**src/rtl/udc_pkg.sv**
```systemverilog
// Shared types and helpers for the bounded up/down counter.
// Holds the operation encoding, the per-edge priority decode and the
// wrap-mode constants used by the top level and the next-value calculator.
package udc_pkg;

    // Values for the WRAP parameter.
    localparam int WRAP_SAT  = 0;  // stop at the violated bound
    localparam int WRAP_ROLL = 1;  // continue from the opposite bound

    // Operation selected for the coming clock edge.
    typedef enum logic [1:0] {
        OP_HOLD = 2'd0,
        OP_LOAD = 2'd1,
        OP_DOWN = 2'd2,
        OP_UP   = 2'd3
    } op_e;

    // Priority decode: bad bounds > load > down > up > hold.
    // en qualifies the count requests only, never the load.
    function automatic op_e udc_decode(
        input logic load,
        input logic up,
        input logic down,
        input logic en,
        input logic cfg_err
    );
        op_e op;
        op = OP_HOLD;
        if (cfg_err) begin
            op = OP_HOLD;
        end else if (load) begin
            op = OP_LOAD;
        end else if (en && down) begin
            op = OP_DOWN;
        end else if (en && up) begin
            op = OP_UP;
        end
        return op;
    endfunction

endpackage

```
**src/rtl/udc_next_calc.sv**
```systemverilog
// Combinational next-count and overflow/underflow event calculation.
// All bound comparisons are made one bit wider than the count so that
// count+step and min_val+step never wrap before being compared.
// When the count has been left outside the bounds by a run-time bound
// change, a count request only pulls it back onto the violated bound on
// that edge; the step is not applied and no event is flagged.
module udc_next_calc
    import udc_pkg::*;
#(
    parameter int WIDTH  = 5,
    parameter int STEP_W = 3,
    parameter int WRAP   = WRAP_SAT
) (
    input  op_e               op,
    input  logic [WIDTH-1:0]  count,
    input  logic [WIDTH-1:0]  in_val,
    input  logic [STEP_W-1:0] step,
    input  logic [WIDTH-1:0]  min_val,
    input  logic [WIDTH-1:0]  max_val,
    output logic [WIDTH-1:0]  count_nx,
    output logic              ovf_nx,
    output logic              udf_nx
);

    logic [WIDTH:0]   ext_count;
    logic [WIDTH:0]   ext_step;
    logic [WIDTH:0]   ext_min;
    logic [WIDTH:0]   ext_max;
    logic [WIDTH:0]   up_sum;
    logic [WIDTH:0]   dn_floor;
    logic [WIDTH-1:0] step_w;

    // Widened operands; step is zero-extended.
    always_comb begin
        ext_count = {1'b0, count};
        ext_step  = (WIDTH + 1)'(step);
        ext_min   = {1'b0, min_val};
        ext_max   = {1'b0, max_val};
        step_w    = WIDTH'(step);
        up_sum    = ext_count + ext_step;
        // count - step < min  <=>  count < min + step, with no borrow.
        dn_floor  = ext_min + ext_step;
    end

    // Select the next count and event flags for the decoded operation.
    always_comb begin
        count_nx = count;
        ovf_nx   = 1'b0;
        udf_nx   = 1'b0;
        unique case (op)
            OP_LOAD: begin
                if (in_val < min_val) begin
                    count_nx = min_val;
                end else if (in_val > max_val) begin
                    count_nx = max_val;
                end else begin
                    count_nx = in_val;
                end
            end
            OP_UP: begin
                if (count < min_val) begin
                    count_nx = min_val;
                end else if (count > max_val) begin
                    count_nx = max_val;
                end else if ((WRAP == WRAP_SAT) && (count == max_val)) begin
                    // Parked at the top: keep reporting the overflow.
                    count_nx = max_val;
                    ovf_nx   = 1'b1;
                end else if (up_sum > ext_max) begin
                    count_nx = (WRAP == WRAP_ROLL) ? min_val : max_val;
                    ovf_nx   = 1'b1;
                end else begin
                    count_nx = count + step_w;
                end
            end
            OP_DOWN: begin
                if (count < min_val) begin
                    count_nx = min_val;
                end else if (count > max_val) begin
                    count_nx = max_val;
                end else if ((WRAP == WRAP_SAT) && (count == min_val)) begin
                    // Parked at the bottom: keep reporting the underflow.
                    count_nx = min_val;
                    udf_nx   = 1'b1;
                end else if (ext_count < dn_floor) begin
                    count_nx = (WRAP == WRAP_ROLL) ? max_val : min_val;
                    udf_nx   = 1'b1;
                end else begin
                    count_nx = count - step_w;
                end
            end
            default: begin
                count_nx = count;
            end
        endcase
    end

endmodule

```
**src/rtl/bounded_up_dn_counter.sv**
```systemverilog
// Bounded up/down counter with run-time bounds, saturate or wrap mode,
// count enable and registered overflow/underflow pulses.
// Optional sticky status bits are built when UDC_STICKY_STATUS_EN is defined.
module bounded_up_dn_counter
    import udc_pkg::*;
#(
    parameter int          WIDTH     = 5,
    parameter int          STEP_W    = 3,
    parameter int unsigned RESET_VAL = 0,
    parameter int          WRAP      = WRAP_SAT
) (
    input  logic              clk,
    input  logic              rst,
    input  logic              en,
    input  logic              load,
    input  logic [WIDTH-1:0]  in,
    input  logic              up,
    input  logic              down,
    input  logic [STEP_W-1:0] step,
    input  logic [WIDTH-1:0]  min_val,
    input  logic [WIDTH-1:0]  max_val,
    output logic [WIDTH-1:0]  count,
    output logic              high,
    output logic              low,
    output logic              ovf,
    output logic              udf,
    output logic              cfg_err
`ifdef UDC_STICKY_STATUS_EN
    ,
    input  logic              sts_clr,
    output logic              sts_ovf,
    output logic              sts_udf
`endif
);

    logic [WIDTH-1:0] count_q;
    logic [WIDTH-1:0] count_d;
    logic             ovf_q;
    logic             ovf_d;
    logic             udf_q;
    logic             udf_d;
    op_e              op;

    // Bound compares and operation decode for this cycle.
    always_comb begin
        cfg_err = (min_val > max_val);
        high    = (count_q == max_val);
        low     = (count_q == min_val);
        op      = udc_decode(load, up, down, en, cfg_err);
    end

    udc_next_calc #(
        .WIDTH  (WIDTH),
        .STEP_W (STEP_W),
        .WRAP   (WRAP)
    ) u_next_calc (
        .op       (op),
        .count    (count_q),
        .in_val   (in),
        .step     (step),
        .min_val  (min_val),
        .max_val  (max_val),
        .count_nx (count_d),
        .ovf_nx   (ovf_d),
        .udf_nx   (udf_d)
    );

    // Count and event registers; reset overrides every other input.
    always_ff @(posedge clk) begin
        if (rst) begin
            count_q <= WIDTH'(RESET_VAL);
            ovf_q   <= 1'b0;
            udf_q   <= 1'b0;
        end else begin
            count_q <= count_d;
            ovf_q   <= ovf_d;
            udf_q   <= udf_d;
        end
    end

    assign count = count_q;
    assign ovf   = ovf_q;
    assign udf   = udf_q;

`ifdef UDC_STICKY_STATUS_EN
    logic sts_ovf_q;
    logic sts_ovf_d;
    logic sts_udf_q;
    logic sts_udf_d;

    // Sticky bits rise with their event pulse; a new event beats a clear.
    always_comb begin
        sts_ovf_d = ovf_d | (sts_ovf_q & ~sts_clr);
        sts_udf_d = udf_d | (sts_udf_q & ~sts_clr);
    end

    // Sticky status registers.
    always_ff @(posedge clk) begin
        if (rst) begin
            sts_ovf_q <= 1'b0;
            sts_udf_q <= 1'b0;
        end else begin
            sts_ovf_q <= sts_ovf_d;
            sts_udf_q <= sts_udf_d;
        end
    end

    assign sts_ovf = sts_ovf_q;
    assign sts_udf = sts_udf_q;
`endif

endmodule
```
**config.mk**
```make
export PLATFORM = ihp-sg13g2
export DESIGN_NAME = bounded_up_dn_counter
export DESIGN_NICKNAME = d
export VERILOG_FILES = /design/src/rtl/udc_pkg.sv /design/src/rtl/udc_next_calc.sv /design/src/rtl/bounded_up_dn_counter.sv
export SDC_FILE = /design/constraint.sdc
export NUM_CORES = 1
export LEC_CHECK = 0
export BUFFER_PORTS_ARGS = -buffer_cell sg13g2_buf_1
export CELL_PAD_IN_SITES_DETAIL_PLACEMENT = 0
export CELL_PAD_IN_SITES_GLOBAL_PLACEMENT = 1
export CORE_ASPECT_RATIO = 0.75
export CORE_UTILIZATION = 46
export DETAILED_ROUTE_END_ITERATION = 8
export PLACE_DENSITY = 0.95
export SKIP_LAST_GASP = 1
export SYNTH_ARGS = -nofsm -noshare
export SYNTH_HDL_FRONTEND = slang
export SYNTH_SLANG_ARGS = --single-unit
```
**constraint.sdc**
```tcl
create_clock -name clk -period 3.7 [get_ports clk]
set_input_delay 0.185 -clock clk [delete_from_list [all_inputs] [get_ports clk]]
set_output_delay 0.185 -clock clk [all_outputs]
set_load 0.01 [all_outputs]
```
==> results of run 1 <==
-- layer usage --
metal   global-route usage  up-vias  share of wire
Metal1                   -     1004              -
Metal2               0.175      893           0.44
Metal3               0.138       69           0.52
Metal4                   0        2          0.039
Metal5                   0        -        0.00084
-- per-stage QoR --
step,worst slack (ps),utilization,cell area (sq um),instances,hold WS [ps]
detailed placement,1610,0.520,3030,300,415
floorplan,2090,-,2920,266,338
global placement,1680,0.520,3030,300,412
global route,1510,0.529,3080,304,252
CTS,1720,0.529,3080,304,242
finish,1660,0.529,3080,304,249
-- worst max-delay path: cells and delay by family (launching register included) --
| kind | cells | cell delay (ps) |
|---|---|---|
| compound gates | 6 | 830 |
| buf+inv | 1 | 150 |
| flops | 1 | 250 |
| mux | 1 | 190 |
| simple gates | 3 | 470 |
-- path summary, 6_finish.rpt --
check	end	slack, ps
setup / recovery	count[0]	1660
hold / removal	count[4]	250
setup reg to reg	count[0]	1660
hold reg to reg	count[3]	490
-- flip-flops by register name, summed over array words and instances, names as in the netlist --
name and count:
count 5, ovf 1, udf 1
-- cells in the final DEF, fill, tap and decap left out, drive strengths merged --
cell type  count
xnor2          6
a21oi         18
nand3b         6
a21o           3
nor4           5
inv           19
or2            3
tiehi          7
nand3         15
nor2          26
nand4          2
o21ai         39
dfrbpq         7
and2           4
buf           49
or4            1
xor2           5
nand2         25
mux2           6
a22oi         10
a221oi         9
nor3          10
nor2b         17
nand2b         9
or3            2
and3           1
-- kinds of logic (layout without fill, tap and decap cells) --
family | after synthesis | count (layout) | share of synthesized area
other | 1 | 7 | 0.00252
AOI/OAI and AO/OA | 79 | 79 | 0.278
buffers and inverters | 30 | 68 | 0.115
DFF | 7 | 7 | 0.119
and+or+nand+nor | 126 | 126 | 0.393
xor gates and xnor gates | 11 | 11 | 0.0555
muxes | 6 | 6 | 0.0378
-- cell type report --
type	count	area, sq um
flip-flops and latches	7	343
fillers	381	2750
clock buffers	3	43.5
tie cells	7	50.8
multi-input cells	222	2200
repair buffers	46	334
inverters	18	107
clock inverters	1	5.44
-- power by group through the flow --
| stage | combinational [mW] | sequential, mW | clock (mW) |
|---|---|---|---|
| 2_1_floorplan | 0.120 | 0.114 | 0 |
| 6_report | 0.155 | 0.113 | 0.0488 |
| 5_1_grt | 0.171 | 0.114 | 0.0547 |
| 4_1_cts | 0.152 | 0.113 | 0.0500 |
| 3_3_place_gp | 0.150 | 0.114 | 0 |
| 3_5_place_dp | 0.151 | 0.114 | 0 |
==> summary.md, run 1 <==
| Metric | Value |
|---|---|
| Status | `finished clean` |
| Initial antenna violation count | `0` |
| Worst skew pair latency | `~160 ps` |
| Switching share of power | `0.371` |
| Synth Cell Area | `2880 sq um` |
| Leak Pwr | `~180 nW` |
| Total GRT Usage | `0.0773` |
| Area Growth Syn to Fin | `7.06%` |
| Num CTS Buffers | `3` |
| CTS resizes | `0` |
| H-tree levels | `1` |
| Crit path from | `count[0]` |
| Die area | `13100 sq um` |
| Share of layout cells above drive strength 1 | `0.0461` |
| Num ports | `34` |
| CP Class | `reg -> reg` |
| Vias | `just under 2000` |
| Pwr dens | `approximately 100 nW/um^2` |
| Routed wl Metal3 | `about 3700 microns` |
| First-pass GRT wire length | `~12000 microns` |
| Wirelength per Cell | `roughly 24 microns` |
| Power share of the clock group | `0.154` |
| Setup crit end kind | `flip-flop` |
| P_int | `around 0.20 mW` |
| Final ANT Viol Nets | `0` |
| Min-Delay Path Class | `in -> reg` |
| Cts hold-fix bufs | `0` |
| Routability congestion estimate | `around 0.55` |
| # Post-CTS Setup Buffers | `0` |
| Clock sinks | `7` |
| Initial DRC count | `roughly 130` |
| Comb power frac | `0.489` |
| Setup TNS | `0 ps` |
| # Taps | `0` |
| CP required | `between 3000 and 4000 ps` |
| Synth top area cells | `o21ai_1 (12%), dfrbpq_1 (12%), nor2_1 (6.3%)` |
| Sequential-to-total area share from yosys stat | `0.119` |
| Max_cap viols | `0` |
| Syn Inst Count | `between 200 and 300` |
| Std cell rows | `17` |
| Nets | `about 330` |
| Post-synth top area share | `0.123` |
| Final Max Slew Viols | `0` |
| Largest net degree at the start of global routing | `9` |
| Final setup fails | `0` |
| Max incr delay on CP | `330 ps` |
| Dpl hpwl | `roughly 6000 microns` |
| WL Metal2 | `roughly 3200 microns` |
| Flops & latches, synth | `7` |
| Top-count cell post-synth | `o21ai_1` |
| Startpoint Class | `flip-flop` |
| Crit Path Max Fanout | `6` |
| GRT overflow | `0` |
| Core Box Area | `between 5000 and 6000 sq um` |
| RSZ-0062 raised after global routing | `false` |
| Synth Flop Type | `dfrbpq_1` |
| Period minus WS final | `2040 ps` |
| Sw power | `between 0.1 and 0.15 mW` |
| Metal4 wire len | `~280 microns` |
| Drt pass-1 iters | `4` |
| Worst path cell trace | `buf_1, nand2b_1, a21oi_2, a221oi_1, nor4_1, o21ai_1, nand2_1, a22oi_1, mux2_1, a22oi_1, a221oi_1` |
| Max-fanout violation count | `0` |
| Worst R2R Start | `count[0]` |
| # DRC | `0` |
| N_diodes | `0` |
| Initial core utilization | `0.494` |
| Arr. time, crit path | `a little over 2000 ps` |
| Cell type with the highest aggregate area in the netlist | `o21ai_1` |
| Clk_skew | `approximately 3.9 ps` |
| Mean Syn Cell Area | `roughly 11 sq um` |
| Vias/cell | `~6.5` |
| Number of distinct library cells after synthesis | `36` |
| Max Root-Sink Buffers | `2` |
| Die width | `around 130 microns` |
| Commonest cells post-synth | `o21ai_1 (39), nor2_1 (25), nand2_1 (23), a21oi_1 (17)` |
| CTS tree | `built` |
| Die Y | `between 100 and 150 microns` |
| Ys Warns | `1` |
| Total Wirelength | `between 7000 and 8000 microns` |
| HP Start | `rst` |
| Final Cycle Share | `0.551` |
| Power Total | `between 0.3 and 0.4 mW` |
| Worst R2R Path Depth | `11` |
| Vias in the first global route | `2035` |
| Highest Clock Rate | `between 0.4 and 0.5 GHz` |
| Hold Path Cell Cnt | `2` |
| Final Hold Fails | `0` |
| Slowest-stage cell, CP | `nor4_1` |
| Root Buffer | `buf_4` |
| Slew headroom | `0.825` |
| Slew at the pin closest to its max-slew limit | `between 400 and 500 ps` |
| Worst-path clk slew | `40 ps` |
| PortBufs | `33` |
| Sequential power share | `0.357` |
| IR drop worst, VDD | `a little over 500 uV` |
No activity file was read; power rests on OpenSTA's default activity.
==> inputs of run 2 (changes only) <==
--- a/config.mk
+++ b/config.mk
@@ -9,9 +9,9 @@
 export CELL_PAD_IN_SITES_DETAIL_PLACEMENT = 0
 export CELL_PAD_IN_SITES_GLOBAL_PLACEMENT = 1
 export CORE_ASPECT_RATIO = 0.75
-export CORE_UTILIZATION = 46
+export CORE_UTILIZATION = 39
 export DETAILED_ROUTE_END_ITERATION = 8
-export PLACE_DENSITY = 0.95
+export PLACE_DENSITY = 0.87
 export SKIP_LAST_GASP = 1
 export SYNTH_ARGS = -nofsm -noshare
 export SYNTH_HDL_FRONTEND = slang
==> constraint.sdc (replaced) <==
create_clock -name clk -period 1.7 [get_ports clk]
set_input_delay 0.085 -clock clk [delete_from_list [all_inputs] [get_ports clk]]
set_output_delay 0.085 -clock clk [all_outputs]
set_load 0.01 [all_outputs]
==> run 2 against run 1 <==
The flow now finishes with violations (negative setup slack); register-to-register slack lost 1700 ps; non-clock buffer count rose by 33; clock skew decreased by 1.3 ps; routed wire length is 13% higher; combinational power up 140%; fmax increased by 19%; clock-buffer cell count stayed put; global-route usage shrank 0.14 points; die area is 12% higher; sequential power increased by 120%; largest power group unchanged.
==> summary.md, run 2 (synthesis gave the netlist of run 1 again) <==
| Metric | Value |
|---|---|
| Status | `complete, but fails checks` |
| Failing checks | `negative setup slack` |
| # DRC | `0 (unchanged)` |
| Root Buffer | `buf_4` |
| Pwr dens | `219 nW/um^2 (+110%)` |
| Startpoint Class | `flip-flop` |
| Std cell rows | `19 (+2)` |
| Crit Path Max Fanout | `6 (unchanged)` |
| Leak Pwr | `236 nW (+32%)` |
| Total GRT Usage | `0.0759 (-0.00142)` |
| IR drop worst, VDD | `1500 uV (+200%)` |
| Period minus WS final | `1710 ps (-331 ps)` |
| # Taps | `0 (unchanged)` |
| Cts hold-fix bufs | `0 (unchanged)` |
| CP required | `1710 ps (-1990 ps)` |
| Crit path from | `count[0]` |
| Most frequent cells in the layout | `buf_1 (70), o21ai_1 (39), nor2_1 (24)` |
| Slew at the pin closest to its max-slew limit | `256 ps (-183 ps)` |
| CP Class | `reg -> reg` |
| Max_cap viols | `0 (unchanged)` |
| Max-fanout violation count | `0 (unchanged)` |
| CTS tree | `built` |
| Die area | `14700 sq um (+12%)` |
| Commonest non-fill, non-tap cell in the layout | `buf_1` |
| N_diodes | `0 (unchanged)` |
| Arr. time, crit path | `1720 ps (-320 ps)` |
| Worst Setup EP | `count[0]` |
| Final Hold Fails | `0 (unchanged)` |
| Slack of the worst reg-to-reg path | `-6 ps (-1670 ps)` |
| Final Max Slew Viols | `0 (unchanged)` |
| Worst-path clk slew | `40 ps (about the same)` |
| Setup crit end kind | `flip-flop` |
| Initial core utilization | `0.405 (-0.0885)` |
| Core Box Area | `7100 sq um (+22%)` |
| Final ANT Viol Nets | `0 (unchanged)` |
| Final setup fails | `1 (+1)` |
| Vias in the first global route | `2090 (+2.7%)` |
| RSZ-0062 raised after global routing | `true` |
| Initial antenna violation count | `0 (unchanged)` |
| Highest Clock Rate | `0.586 GHz (+19%)` |
| Routability congestion estimate | `0.575 (+5.2%)` |
| Dpl hpwl | `6810 microns (+14%)` |
| Final WS setup | `-6.49 ps (-1670 ps)` |
| Slew headroom | `0.898 (+0.0732)` |
| PortBufs | `33 (unchanged)` |
| Setup TNS | `-6.49 ps (-6.49 ps)` |
| Die Y | `109 microns (+5.7%)` |
| Largest net degree at the start of global routing | `9 (unchanged)` |
| Share of layout cells above drive strength 1 | `0.0801 (+0.0341)` |
| Clk_skew | `2.61 ps (-1.26 ps)` |
| Wirelength per Cell | `24.0 microns (+1.7%)` |
| Num ports | `34 (unchanged)` |
| First-pass GRT wire length | `13000 microns (+8.1%)` |
| Vias | `2100 (+6.7%)` |
| Vias/cell | `6.23 (-3.7%)` |
| Worst skew pair latency | `170 ps (about the same)` |
| Clock sinks | `7 (unchanged)` |
| Area Growth Syn to Fin | `17.5%` |
| Die width | `134 microns (+6.2%)` |
| Worst R2R Path Depth | `12 (+1)` |
| H-tree levels | `1 (unchanged)` |
| Num CTS Buffers | `3 (unchanged)` |
| Max Root-Sink Buffers | `2 (unchanged)` |
| GRT overflow | `0 (unchanged)` |
| Max reg flops | `5 (unchanged)` |
| Drt pass-1 iters | `4 (unchanged)` |
| Initial DRC count | `128 (-0.78%)` |
| Final Cycle Share | `1.00 (+0.453)` |
| Nets | `362 (+10%)` |
| Layout fillers | `504 (+32%)` |
| Min-Delay Path Class | `in -> reg` |
| Total Wirelength | `8080 microns (+13%)` |
| Worst reg2reg path endpoint | `count[0]` |
| Final Core Density | `0.476 (-0.0525)` |
| Worst R2R Start | `count[0]` |
## run 2: changes by cell type in the layout (fill, tap and decap cells not counted)
cell / previous run / this run
buf_1: 46 / 70
buf_2: 0 / 6
buf_4: 3 / 5
buf_8: 0 / 1
dfrbpq_1: 7 / 5
dfrbpq_2: 0 / 2
nor2_1: 25 / 24
nor2_2: 1 / 2
nor4_1: 5 / 4
nor4_2: 0 / 1
## run 2: worst min path at each step
stage	cells after the start	from	to	slack, ps
4_1_cts	2	rst	count[4]	140
3_3_place_gp	2	rst	count[4]	320
3_5_place_dp	1	ovf	ovf	320
2_1_floorplan	2	rst	udf	240
6_report	2	rst	count[4]	150
5_1_grt	2	rst	count[4]	160
## run 2: final cells by class
class / count / area (sq um) / share of cell area
Tie cell: 7 / 50.8 / 0.0150
Sequential cell: 7 / 347 / 0.102
Clock buffer: 3 / 43.5 / 0.0129
Clock inverter: 1 / 5.44 / 0.00161
Timing Repair Buffer: 79 / 615 / 0.182
Inverter: 18 / 107 / 0.0317
Multi-Input combinational cell: 222 / 2210 / 0.655
## run 2: worst max-delay path: stages (launching register included)
cell and delay, ps:
dfrbpq_2 210, nand2b_1 80, a21oi_2 110, a221oi_1 100, nor4_1 180, buf_2 140, o21ai_1 80, nand2_1 50
a22oi_1 100, buf_8 110, mux2_1 140, a22oi_1 80, a221oi_1 180
## run 2: timing repair
| action | 4_1_cts | 5_1_grt |
|---|---|---|
| setup buffers | 1 | 3 |
| pin swaps | 1 | 16 |
| resized for setup | 0 | 6 |
| endpoints found under the setup margin | 4 | 5 |
| cloned | 0 | 0 |
## run 2: power breakdown
group	switching, mW	internal [mW]	total [mW]
Sequential	0.0108	0.239	0.250
Clock	0.0484	0.0664	0.115
Combinational	0.219	0.157	0.376
## run 2: stage by stage
stage | total power, mW | cells | cell area, sq um | hold slack, ps | setup slack [ps]
3_5_place_dp | 0.606 | 329 | 3260 | 319 | -82.0
3_3_place_gp | 0.598 | 329 | 3260 | 318 | 12.6
6_report | 0.740 | 337 | 3380 | 152 | -6.49
2_1_floorplan | 0.509 | 266 | 2920 | 238 | 134
4_1_cts | 0.728 | 334 | 3330 | 144 | 2.12
5_1_grt | 0.791 | 337 | 3380 | 160 | -114
## run 2: metal layers
metal	vias up	wire (microns)	track usage
Metal3	67	4090	0.137
Metal4	0	312	0.000627
Metal1	1075	-	-
Metal2	958	3680	0.169
Metal5	-	0	0
==> inputs of run 3 (changes only) <==
--- a/config.mk
+++ b/config.mk
@@ -11,7 +11,7 @@
 export CORE_ASPECT_RATIO = 0.75
 export CORE_UTILIZATION = 39
 export DETAILED_ROUTE_END_ITERATION = 8
-export PLACE_DENSITY = 0.87
+export PLACE_DENSITY_LB_ADDON = 0.1
 export SKIP_LAST_GASP = 1
 export SYNTH_ARGS = -nofsm -noshare
 export SYNTH_HDL_FRONTEND = slang
==> run 3 against run 2 <==
Routed wire length fell by 1.5%; critical path depth fell by 1; worst setup slack improved by 34 ps; fmax rose by 2.0%; largest power group unchanged; sequential power barely moved; non-clock buffer count rose by 11; the run now ends clean; power rose by 1.8%; combinational power rose by 3%; register-to-register slack improved by 30 ps.
==> summary.md, run 3 (synthesis gave the netlist of run 1 again) <==
| Metric | Value |
|---|---|
| Most frequent cells in the layout | `buf_1 (81), o21ai_1 (39), nor2_1 (23), nand2_1 (23), inv_1 (16)` |
| Highest Clock Rate | `0.598 GHz (+2.0%)` |
| Final setup fails | `0 (-1)` |
| Startpoint Class | `flip-flop` |
| Final WS setup | `27.2 ps (+33.7 ps)` |
| Final Hold Fails | `0 (unchanged)` |
| Slew at the pin closest to its max-slew limit | `275 ps (+18.7 ps)` |
| Layout fillers | `493 (-2.2%)` |
| Max reg flops | `5 (unchanged)` |
| Arr. time, crit path | `1690 ps (-30 ps)` |
| Total GRT Usage | `0.0749 (-0.000966)` |
| Top Family by Delay on Critical Path | `compound AO/OA/AOI/OAI gates` |
| Dpl ws | `-99.6 ps (-17.5 ps)` |
| Wirelength per Cell | `22.9 microns (-4.6%)` |
| Vias in the first global route | `2170 (+3.8%)` |
| Num ports | `34 (unchanged)` |
| # Taps | `0 (unchanged)` |
| Die width | `134 microns (unchanged)` |
| Crit Path Max Fanout | `6 (unchanged)` |
| Largest net degree at the start of global routing | `9 (unchanged)` |
| DP Cell Count | `337 (+2.4%)` |
| Final Cycle Share | `0.984 (-0.0198)` |
| Min-Delay Path Class | `in -> reg` |
| Fin cells | `348 (+3.3%)` |
| Reg area | `347 sq um (unchanged)` |
| Total Wirelength | `7960 microns (-1.5%)` |
| Initial DRC count | `121 (-5.5%)` |
| Share of layout cells above drive strength 1 | `0.0920 (+0.0118)` |
| Pwr dens | `217 nW/um^2 (-1.0%)` |
| Worst path cell trace | `nand2b_1, a21oi_2, a221oi_1, o21ai_1, nand4_1, nand2_1, a22oi_1, buf_2, mux2_1, a22oi_1, a221oi_1` |
| Max_cap viols | `0 (unchanged)` |
| GRT overflow | `0 (unchanged)` |
| Core Box Area | `7100 sq um (unchanged)` |
| Nets | `373 (+3.0%)` |
| Worst path bufs/invs | `1 (-1)` |
| H-tree levels | `1 (unchanged)` |
| Slowest-stage cell, CP | `dfrbpq_2` |
| Max-fanout violation count | `0 (unchanged)` |
| Final Max Slew Viols | `0 (unchanged)` |
| Cts hold-fix bufs | `0 (unchanged)` |
| DP Area | `3310 sq um (+1.6%)` |
| Worst skew pair latency | `170 ps (about the same)` |
| IR drop worst, VDD | `1650 uV (+10%)` |
| Setup crit end kind | `flip-flop` |
| Root Buffer | `buf_4` |
| PortBufs | `33 (unchanged)` |
| Clock sinks | `7 (unchanged)` |
| Max Root-Sink Buffers | `2 (unchanged)` |
| Die Y | `109 microns (unchanged)` |
| First-pass GRT wire length | `12700 microns (-2.7%)` |
| CP Class | `reg -> reg` |
| Metal4 track utilization from global routing | `0 (-0.000627)` |
| Commonest non-fill, non-tap cell in the layout | `buf_1` |
| Drt pass-1 iters | `4 (unchanged)` |
| Period minus WS final | `1670 ps (-33.7 ps)` |
| Grt Metal3 use | `0.144 (+0.00685)` |
| Fin area | `3480 sq um (+2.8%)` |
| Area Growth Syn to Fin | `20.8%` |
| Slew headroom | `0.890 (-0.00747)` |
| Dpl hpwl | `6830 microns (+0.27%)` |
| Final ANT Viol Nets | `0 (unchanged)` |
| Vias/cell | `5.90 (-5.4%)` |
| Std cell rows | `19 (unchanged)` |
| Vias | `2052 (-2.3%)` |
| Worst-path clk slew | `40 ps (about the same)` |
| Clk_skew | `5.43 ps (+2.82 ps)` |
| Status | `finished clean` |
| Metal2 usage | `0.156 (-0.0125)` |
| Leak Pwr | `232 nW (-1.6%)` |
| Multi-input gate area | `2240 sq um (+1.4%)` |
| CP required | `1720 ps (about the same)` |
| # DRC | `0 (unchanged)` |
| Initial core utilization | `0.405 (unchanged)` |
| RSZ-0062 raised after global routing | `true` |
| GR peak layer | `Metal2` |
| Final Core Density | `0.490 (+0.0135)` |
| Initial antenna violation count | `0 (unchanged)` |
| Num CTS Buffers | `3 (unchanged)` |
| CTS tree | `built` |
| N_diodes | `0 (unchanged)` |
| Routability congestion estimate | `0.524 (-8.8%)` |
| Max incr delay on CP | `220 ps (about the same)` |
| Die area | `14700 sq um (unchanged)` |
[run 3: cell types whose count changed in the layout (fill, tap and decap cells not counted), sizes merged]
cell | previous run | this run
buf | 82 | 93
[run 3: final cells by class]
| class | count | area share |
|---|---|---|
| Multi-Input combinational cell | 222 | 0.645 |
| Timing Repair Buffer | 90 | 0.196 |
| Sequential cell | 7 | 0.0996 |
| Inverter | 18 | 0.0308 |
| Tie cell | 7 | 0.0146 |
| Clock buffer | 3 | 0.0125 |
| Clock inverter | 1 | 0.00156 |
[run 3: metrics by stage]
step	hold WS [ps]	TNS (ps)	total power [mW]
after floorplan	238	0	0.509
after global placement	277	-237	0.610
after detailed placement	277	-324	0.611
after CTS	97.7	0	0.733
after global routing	105	-153	0.809
final	96.2	0	0.754
[run 3: repair_timing]
item	in CTS	in global routing
pin swaps	3	10
resized for setup	2	12
hold endpoints to repair	0	0
setup buffers	2	5
endpoints found under the setup margin	4	6
[run 3: worst paths after layout]
kind	slack, ps	end	cells past startpoint	from
setup / recovery	30	count[0]	11	count[0]
setup reg to reg	30	count[0]	11	count[0]
hold reg to reg	530	count[4]	3	count[4]
hold / removal	100	udf	2	rst
[run 3: worst register-to-register path, delay by kind of cell (launching register included)]
| kind | cells | stage delay [ps] |
|---|---|---|
| compound gates | 6 | 740 |
| buf+inv | 1 | 120 |
| flops | 1 | 220 |
| mux | 1 | 140 |
| simple gates | 3 | 310 |
[run 3: report_power, final]
group          switching [mW]  total (mW)  internal [mW]
registers              0.0103       0.249          0.239
clock network          0.0512       0.118         0.0665
logic                   0.223       0.387          0.164
[run 3: metal layers]
layer / routed length [microns] / vias up
Metal1: - / 1093
Metal4: 84 / 0
Metal2: 3650 / 945
Metal5: 0 / -
Metal3: 4220 / 14
